**config.mk**
```make
export PLATFORM = ihp-sg13g2
export DESIGN_NAME = scoreboard_stall_unit
export DESIGN_NICKNAME = d
export VERILOG_FILES = /design/src/rtl/scoreboard_stall_unit.sv
export SDC_FILE = /design/constraint.sdc
export NUM_CORES = 1
export LEC_CHECK = 0
export BUFFER_PORTS_ARGS = -buffer_cell sg13g2_buf_1
export CORE_UTILIZATION = 55
export CTS_CLUSTER_SIZE = 4
export DETAILED_ROUTE_END_ITERATION = 8
export PLACE_DENSITY_LB_ADDON = 0.12
export SETUP_SLACK_MARGIN = 0.15
export SYNTH_ARGS = -nofsm -noshare
export SYNTH_HDL_FRONTEND = slang
export SYNTH_SLANG_ARGS = --single-unit
export TNS_END_PERCENT = 10
```
**constraint.sdc**
```tcl
create_clock -name clk -period 1.55 [get_ports clk]
set_input_delay 0.0775 -clock clk [delete_from_list [all_inputs] [get_ports clk]]
set_output_delay 0.0775 -clock clk [all_outputs]
set_load 0.005 [all_outputs]
```
**src/rtl/scoreboard_stall_unit.sv**
```systemverilog
//-----------------------------------------------------------------------------
// scoreboard_stall_unit
//
// Issue-stage register scoreboard. It tracks register writes from multi-cycle
// execution units whose results cannot yet be forwarded from MEM/WB. The
// instruction in ID stalls while either source register names a pending
// write. An entry retires once its result reaches MEM, and forwarding covers
// it from then on.
//
// Parameters:
//   DEPTH  number of tracked in-flight writes (power of two, 2..16)
//   LAT_W  width of the latency field (max latency 2**LAT_W-1)
//
// Ports:
//   clk                    pipeline clock, rising edge
//   reset                  synchronous active-high clear of all entries
//   issue_valid            instruction present in ID requesting issue
//   issue_RegWrite         issuing instruction writes a register
//   issue_WriteRegAddress  destination register of the issuing instruction
//   issue_latency          cycles until the result is forwardable (0 = untracked)
//   RA_ID, RB_ID           source registers of the instruction in ID
//   flush                  discard all pending entries
//   stall                  hold ID/IF, bubble into EX (combinational)
//   issue_accept           issue_valid && !stall && !flush
//   InFlight               number of valid entries
//   StallCount             saturating count of stall cycles
//                          (present only when SCOREBOARD_STATS_EN is defined)
//
// Optional feature macro: SCOREBOARD_STATS_EN
//-----------------------------------------------------------------------------
module scoreboard_stall_unit #(
    parameter int DEPTH = 8,
    parameter int LAT_W = 3
) (
    input  logic                     clk,
    input  logic                     reset,
    input  logic                     issue_valid,
    input  logic                     issue_RegWrite,
    input  logic [6:0]               issue_WriteRegAddress,
    input  logic [LAT_W-1:0]         issue_latency,
    input  logic [6:0]               RA_ID,
    input  logic [6:0]               RB_ID,
    input  logic                     flush,
    output logic                     stall,
    output logic                     issue_accept,
    output logic [$clog2(DEPTH):0]   InFlight
`ifdef SCOREBOARD_STATS_EN
    ,
    output logic [15:0]              StallCount
`endif
);

    localparam int CNT_W = $clog2(DEPTH) + 1;

    // Entry storage
    logic [DEPTH-1:0] validReg;
    logic [6:0]       destReg [DEPTH];
    logic [LAT_W-1:0] cntReg  [DEPTH];

    // Per-entry decode
    logic [DEPTH-1:0] hitVec;
    logic [DEPTH-1:0] freeVec;
    logic [DEPTH-1:0] allocSel;

    logic wantAlloc;
    logic hazard;
    logic full;
    logic doAlloc;

    // Source match against every valid entry. Duplicate destinations are
    // allowed; any one of them still pending is enough to stall.
    generate
        for (genvar gi = 0; gi < DEPTH; gi++) begin : gHit
            assign hitVec[gi] = validReg[gi] &&
                                ((destReg[gi] == RA_ID) || (destReg[gi] == RB_ID));
        end
    endgenerate

    // A slot retiring this cycle still reads as occupied here; it becomes
    // allocatable only after its valid bit has actually cleared.
    assign freeVec  = ~validReg;

    // Isolate the lowest set bit: lowest-index free entry as a one-hot.
    assign allocSel = freeVec & (~freeVec + DEPTH'(1));

    assign wantAlloc    = issue_valid && issue_RegWrite && (issue_latency != '0);
    assign hazard       = |hitVec;
    assign full         = wantAlloc && !(|freeVec);
    assign stall        = issue_valid && (hazard || full);
    assign issue_accept = issue_valid && !stall && !flush;
    assign doAlloc      = issue_accept && issue_RegWrite && (issue_latency != '0);

    // Entry update. Allocation only targets a free slot, so it never collides
    // with the countdown of a valid slot.
    always_ff @(posedge clk) begin
        if (reset) begin
            validReg <= '0;
            for (int i = 0; i < DEPTH; i++) begin
                destReg[i] <= '0;
                cntReg[i]  <= '0;
            end
        end else if (flush) begin
            validReg <= '0;
            for (int i = 0; i < DEPTH; i++) begin
                cntReg[i] <= '0;
            end
        end else begin
            for (int i = 0; i < DEPTH; i++) begin
                if (doAlloc && allocSel[i]) begin
                    validReg[i] <= 1'b1;
                    destReg[i]  <= issue_WriteRegAddress;
                    cntReg[i]   <= issue_latency;
                end else if (validReg[i]) begin
                    cntReg[i] <= cntReg[i] - LAT_W'(1);
                    // Last hazard cycle: the result reaches MEM next cycle.
                    if (cntReg[i] == LAT_W'(1)) begin
                        validReg[i] <= 1'b0;
                    end
                end
            end
        end
    end

    // Occupancy is the population count of the valid bits, which tracks
    // previous + allocations - retirements by construction.
    always_comb begin
        InFlight = '0;
        for (int i = 0; i < DEPTH; i++) begin
            InFlight = InFlight + CNT_W'(validReg[i]);
        end
    end

`ifdef SCOREBOARD_STATS_EN
    // Stall statistics: saturating, cleared only by reset (survives flush).
    always_ff @(posedge clk) begin
        if (reset) begin
            StallCount <= '0;
        end else if (stall && (StallCount != 16'hFFFF)) begin
            StallCount <= StallCount + 16'd1;
        end
    end
`endif

endmodule

```
==> metrics.md, run 1 <==
| Metric | Value |
|---|---|
| Status | `complete, but fails checks` |
| Failing checks | `max-fanout violations, negative setup slack` |
| CP Launch Type | `register` |
| Area share of xor/xnor cells in the synthesized design | `16.7%` |
| DRC Markers | `0` |
| Clock root cell | `buf_8` |
| Max-fanout violation count | `1` |
| Setup WS post-layout | `-192 ps` |
| Crit path max fanout | `3` |
| Grt ovf | `0` |
| Relative slew slack | `85.3%` |
| Critical path arrival | `1660 ps` |
| PD cells | `390 nW/um2` |
| RSZ-0062 raised after global routing | `true` |
| TritonCTS Sinks | `88` |
| Cell Area, Synth | `11400 um2` |
| N_diodes | `0` |
| CTS tree | `done` |
| Worst Tran Pin Value | `368 ps` |
| Most frequent cell after synthesis | `nand3_1` |
| Syn avg cell area | `15.3 um2` |
| Largest net degree at the start of global routing | `17` |
| Largest family of logic cells by synthesized area | `simple AND/OR/NAND/NOR gates` |
| CP Launch Point | `destReg[0][13]$_SDFFCE_PN0P_` |
| I/O pins | `35` |
| Detailed Place HPWL | `20.4 mm` |
| Fin nets | `1031` |
| Synth area leader | `dfrbpq_1` |
| GPL Wtd Cong | `0.497` |
| Pre-CTS WS | `-333 ps` |
| Share of cells above drive strength 1 | `16.7%` |
| Synth top area cells | `dfrbpq_1 38%, xnor2_1 9.0%, xor2_1 7.6%` |
| Die area | `32000 um2` |
| Max-cap violations | `0` |
| Antenna-violating nets left | `0` |
| Routed vias/inst | `6.26` |
| Worst IR drop on VDD | `13.3 mV` |
| Post-synth top area share | `37.8%` |
| Drt initial violations | `493` |
| Clock latency on the worst-skew pair | `300 ps` |
| Die W | `179 um` |
| Crit share post-route | `112%` |
| Core Util, Final | `74.1%` |
| Total Power | `5.80 mW` |
| Combinational Power Share | `6.1%` |
| Syn. warnings | `1` |
| Initial Util | `56.8%` |
| Post-Syn Instances | `745` |
| Worst-path clk slew | `30 ps` |
| Tap Count | `0` |
| Most used DFF post-synth | `dfrbpq_1` |
| Tmin final | `1740 ps` |
| Share of the yosys chip area belonging to registers | `37.8%` |
| Worst Setup End Kind | `output port` |
| Core ar. | `20100 um2` |
| Final setup violation count | `82` |
| GRT Util Overall | `11.6%` |
| CP Class | `reg -> out` |
| Synthesized flop and latch total | `88` |
| Flop pwr share | `53.4%` |
| Routed WL | `27.3 mm` |
| CTS buffer count | `17` |
| Cell-internal power | `4.85 mW` |
| Initial antenna violation count | `0` |
| Compound-Gate Fraction of Synth Area | `10.2%` |
| Distinct cell type count after synthesis | `32` |
| LEAKAGE | `437 nW` |
| IO buf count | `34` |
| Post-synthesis simple-gate area fraction | `24.4%` |
| Drt wl/cell | `26.9 um` |
| Min-delay worst type | `in -> reg` |
| Min-delay src | `issue_WriteRegAddress[3]` |
| H-Tree Depth | `4` |
| Switching Fraction | `16.5%` |
| First-pass GRT wire length | `42.4 mm` |
| Post-synthesis mux area share | `3.34%` |
| NetSw | `0.958 mW` |
| Clock power frac | `40.6%` |
| Vias in the first global route | `6257` |
| Vias | `6355` |
| Die H | `179 um` |
| Slew Limit Fails | `0` |
| Worst R2R Start | `destReg[0][13]$_SDFFCE_PN0P_` |
| Site Rows | `37` |
| Area Overhead vs Synth | `30.5%` |
| F_max | `0.574 GHz` |
| Clock Tree Buf Depth | `2` |
| First-pass DRT Iterations | `5` |
| Fin. Hold Viols | `0` |
| Clock Skew | `10.7 ps` |
| Post-synth top cells | `89 x nand3_1, 88 x dfrbpq_1, 71 x o21ai_1, 71 x xnor2_1, 60 x xor2_1` |
| WP data required | `1470 ps` |
sequential cells by signal (all words and copies together) (netlist names):
| signal | flops |
|---|---|
| cntReg | 24 |
| validReg | 8 |
| destReg | 56 |
worst max-delay path: stages, from the launching register on:
cell and delay, ps:
dfrbpq_2 220, buf_8 90, xnor2_1 90, nand4_1 100, nor4_1 160, buf_2 140
o21ai_1 70, buf_4 90, buf_8 70, and4_1 80, and2_2 110, and4_1 90
buf_2 80
cells in the final DEF, fill, tap and decap left out, types with 13 or more instances in the layout:
cell type  instances
a21oi_1           46
mux2_1            21
nor2_1            25
dfrbpq_2          29
buf_2             39
buf_1            131
xor2_1            60
nor4_1            13
buf_16            16
nor3_1            16
tiehi             88
nand3_1           89
o21ai_1           71
xnor2_1           71
buf_4             15
nor2b_1           32
nand4_1           32
buf_8             46
inv_1             29
dfrbpq_1          59
nand2_1           15
final timing paths:
check                            endpoint  slack [ps]  cells after the start
min          destReg[0][10]$_SDFFCE_PN0P_          60                      3
max                          issue_accept        -190                     12
max reg2reg   destReg[0][5]$_SDFFCE_PN0P_        -160                     13
min reg2reg   destReg[0][9]$_SDFFCE_PN0P_         320                      2
cell type report:
type	count	area [um2]
clock buffer	24	800
clock inverter	8	43.5
fill	879	5190
tie	88	639
sequential	88	4360
inverter	21	114
multi-input combinational	562	6370
timing repair buffer	224	2550
metrics by stage:
stage	cells	TNS [ps]	hold WS (ps)	area, um2
global placement	941	-5530	294	13200
CTS	1010	-7820	26.6	14700
global route	1015	-20730	48.7	14900
finish	1015	-9160	59.4	14900
floorplan	832	0	187	12000
detailed placement	942	-14190	298	13200
layer usage:
layer / routed length (um) / GRT usage [%] / vias up
Metal1: - / - / 3117
Metal2: 13800 / 29.7 / 2922
Metal3: 11500 / 17.3 / 312
Metal4: 1940 / 0.943 / 4
Metal5: 24 / 0 / -
power by group through the flow:
stage	clock [mW]	sequential [mW]	combinational, mW
finish	2.35	3.10	0.353
detailed placement	0	3.12	0.328
CTS	2.39	3.10	0.340
global route	2.48	3.10	0.383
floorplan	0	3.12	0.210
global placement	0	3.12	0.319
cell families after synthesis:
family,after synthesis
mux,21
simple gates,284
other cells,1
buf+inv,94
compound gates,126
xor+xnor,131
flops,88
timing repair:
action,4_1_cts,5_1_grt
endpoints found under the setup margin,93,93
setup buffers,35,5
endpoints found under the hold margin,3,0
gates resized for setup,86,20
hold buffers,1,0
pin swaps,67,23
(Power assumes the default switching activity.)
==> inputs of run 2 (changes only) <==
- CTS_BUF_LIST: not set -> sg13g2_buf_2 sg13g2_buf_4 sg13g2_buf_8
==> metrics.md, run 2 (synthesis gave the netlist of run 1 again) <==
| Metric | Value |
|---|---|
| Routed vias/inst | `6.29 (+0.50%)` |
| Die W | `179 um (unchanged)` |
| Fin nets | `1005 (-2.5%)` |
| Critical path arrival | `1780 ps (+120 ps)` |
| CP Class | `reg -> reg` |
| N_diodes | `0 (unchanged)` |
| Clock Tree Buf Depth | `2 (unchanged)` |
| Failing checks | `max-fanout violations, negative setup slack` |
| Relative slew slack | `84.6% (-0.68 points)` |
| Crit share post-route | `108% (-4.1 points)` |
| Max-fanout violation count | `1 (unchanged)` |
| Clock Skew | `9.70 ps (-1.00 ps)` |
| Crit path max fanout | `6 (+3)` |
| Status | `complete, but fails checks` |
| Vias in the first global route | `6189 (-1.1%)` |
| Initial Util | `56.8% (unchanged)` |
| I/O pins | `35 (unchanged)` |
| PD cells | `348 nW/um2 (-11%)` |
| First-pass DRT Iterations | `5 (unchanged)` |
| Cts hold-fix bufs | `0 (-1)` |
| Drt initial violations | `448 (-9.1%)` |
| Tmin final | `1680 ps (-63.3 ps)` |
| H-Tree Depth | `4 (unchanged)` |
| Vias | `6223 (-2.1%)` |
| Clock latency on the worst-skew pair | `230 ps (-70 ps)` |
| Most frequent cells in the layout | `102 x buf_1, 89 x nand3_1, 88 x tiehi` |
| Fin. Hold Viols | `0 (unchanged)` |
| Die area | `32000 um2 (unchanged)` |
| Drt wl/cell | `26.7 um (-0.49%)` |
| Initial antenna violation count | `0 (unchanged)` |
| Routed WL | `26.4 mm (-3.0%)` |
| Tap Count | `0 (unchanged)` |
| Die H | `179 um (unchanged)` |
| Detailed Place HPWL | `20.4 mm (unchanged)` |
| RSZ-0062 raised after global routing | `true` |
| Worst Tran Pin Value | `385 ps (+17.1 ps)` |
| CTS buffer count | `17 (unchanged)` |
| LEAKAGE | `454 nW (+3.9%)` |
| Most common cell after layout, fill and taps aside | `buf_1` |
| Top flop regs | `destReg (56), cntReg (24), validReg (8)` |
| Worst-path clk slew | `30 ps (about the same)` |
| Area Overhead vs Synth | `25.3%` |
| WP data required | `1650 ps (+180 ps)` |
| TritonCTS Sinks | `88 (unchanged)` |
| Min-delay worst type | `in -> reg` |
| Grt ovf | `0 (unchanged)` |
| Antenna-violating nets left | `0 (unchanged)` |
| First-pass GRT wire length | `41.2 mm (-3.0%)` |
| F_max | `0.596 GHz (+3.8%)` |
| Site Rows | `37 (unchanged)` |
| Setup WS post-layout | `-129 ps (+63.3 ps)` |
| Slew Limit Fails | `0 (unchanged)` |
| DRC Markers | `0 (unchanged)` |
| Max-cap violations | `0 (unchanged)` |
| Worst IR drop on VDD | `9.04 mV (-32%)` |
| Core ar. | `20100 um2 (unchanged)` |
| GPL Wtd Cong | `0.497 (unchanged)` |
| Post-route cell area | `14300 um2 (-4.0%)` |
| Clock root cell | `buf_8` |
| Final setup violation count | `82 (unchanged)` |
| Worst Setup End Kind | `register` |
| GRT Util Overall | `11.3% (-0.35 points)` |
| Setup TNS | `-4530 ps (+4630 ps)` |
| # fillers | `950 (+8.1%)` |
| IO buf count | `34 (unchanged)` |
| Placement Cell Area | `13200 um2 (unchanged)` |
| CP Launch Type | `register` |
| CTS tree | `done` |
| Largest net degree at the start of global routing | `17 (unchanged)` |
| Largest register FFs | `56 (unchanged)` |
| Biggest register | `destReg` |
| Share of cells above drive strength 1 | `17.0% (+0.24 points)` |
-- run 2: changes by cell type in the layout (fill, tap and decap cells not counted), moves of 2 or more --
cell and change:
buf_4 +7, buf_2 +3, nor4_1 +2, nor2_2 -2
nor2_1 +2, buf_16 -15, buf_1 -29, buf_8 +9
nor4_2 -2
-- run 2: report_power, final --
| group | internal, mW | switching, mW |
|---|---|---|
| clock | 0.901 | 0.635 |
| combinational | 0.142 | 0.204 |
| sequential | 3.09 | 0.00656 |
| total | 4.13 | 0.845 |
-- run 2: through the flow --
stage / setup WS [ps] / hold WS, ps / total power, mW / utilization, % / instances
floorplan: 37.6 / 187 / 3.33 / - / 832
finish: -129 / 52.9 / 4.98 / 71.1 / 989
global route: -236 / 41.2 / 5.11 / 71.1 / 989
global placement: -101 / 294 / 3.44 / 65.7 / 941
detailed placement: -333 / 298 / 3.45 / 65.8 / 942
CTS: -128 / 34.8 / 4.98 / 70.5 / 989
-- run 2: layer usage --
| metal | share of wire [%] | GRT usage (%) | up-vias | wire, um |
|---|---|---|---|---|
| Metal1 | - | - | 3062 | - |
| Metal4 | 6.1 | 0.915 | 2 | 1610 |
| Metal5 | 0.072 | 0 | - | 19 |
| Metal2 | 51 | 28.1 | 2894 | 13400 |
| Metal3 | 43 | 17.4 | 265 | 11400 |
-- run 2: area by class of cell --
type | instances | area, um2 | area share (%)
repair buffers | 198 | 2320 | 16.2
clock inverters | 8 | 43.5 | 0.305
tie cells | 88 | 639 | 4.47
inverters | 21 | 114 | 0.801
flip-flops and latches | 88 | 4360 | 30.5
multi-input cells | 562 | 6340 | 44.4
clock buffers | 24 | 464 | 3.25
-- run 2: worst paths after layout --
check | startpoint | to | slack (ps) | depth (start not counted)
worst max-delay path | destReg[0][13]$_SDFFCE_PN0P_ | cntReg[0][10]$_SDFFCE_PN0P_ | -130 | 13
worst min-delay path | reset | validReg[7]$_SDFF_PP0_ | 50 | 2
worst max register to register | destReg[0][13]$_SDFFCE_PN0P_ | cntReg[0][10]$_SDFFCE_PN0P_ | -130 | 13
worst min register to register | destReg[1][21]$_DFFE_PP_ | destReg[1][21]$_DFFE_PP_ | 340 | 2
-- run 2: worst max-delay path, cell delays in order (launching register included) --
cell and delay, ps:
dfrbpq_2 210, buf_8 90, xnor2_1 100, nand4_1 60, nor4_1 40, buf_2 90
o21ai_1 100, buf_4 120, buf_4 100, buf_4 90, nand4_1 170, buf_2 150
o21ai_1 130, nand3_1 100
-- run 2: repair_timing --
action | CTS | global route
pin swaps | 38 | 30
setup buffers | 15 | 0
gates resized for setup | 69 | 24
endpoints found under the setup margin | 92 | 93
cloned | 0 | 0
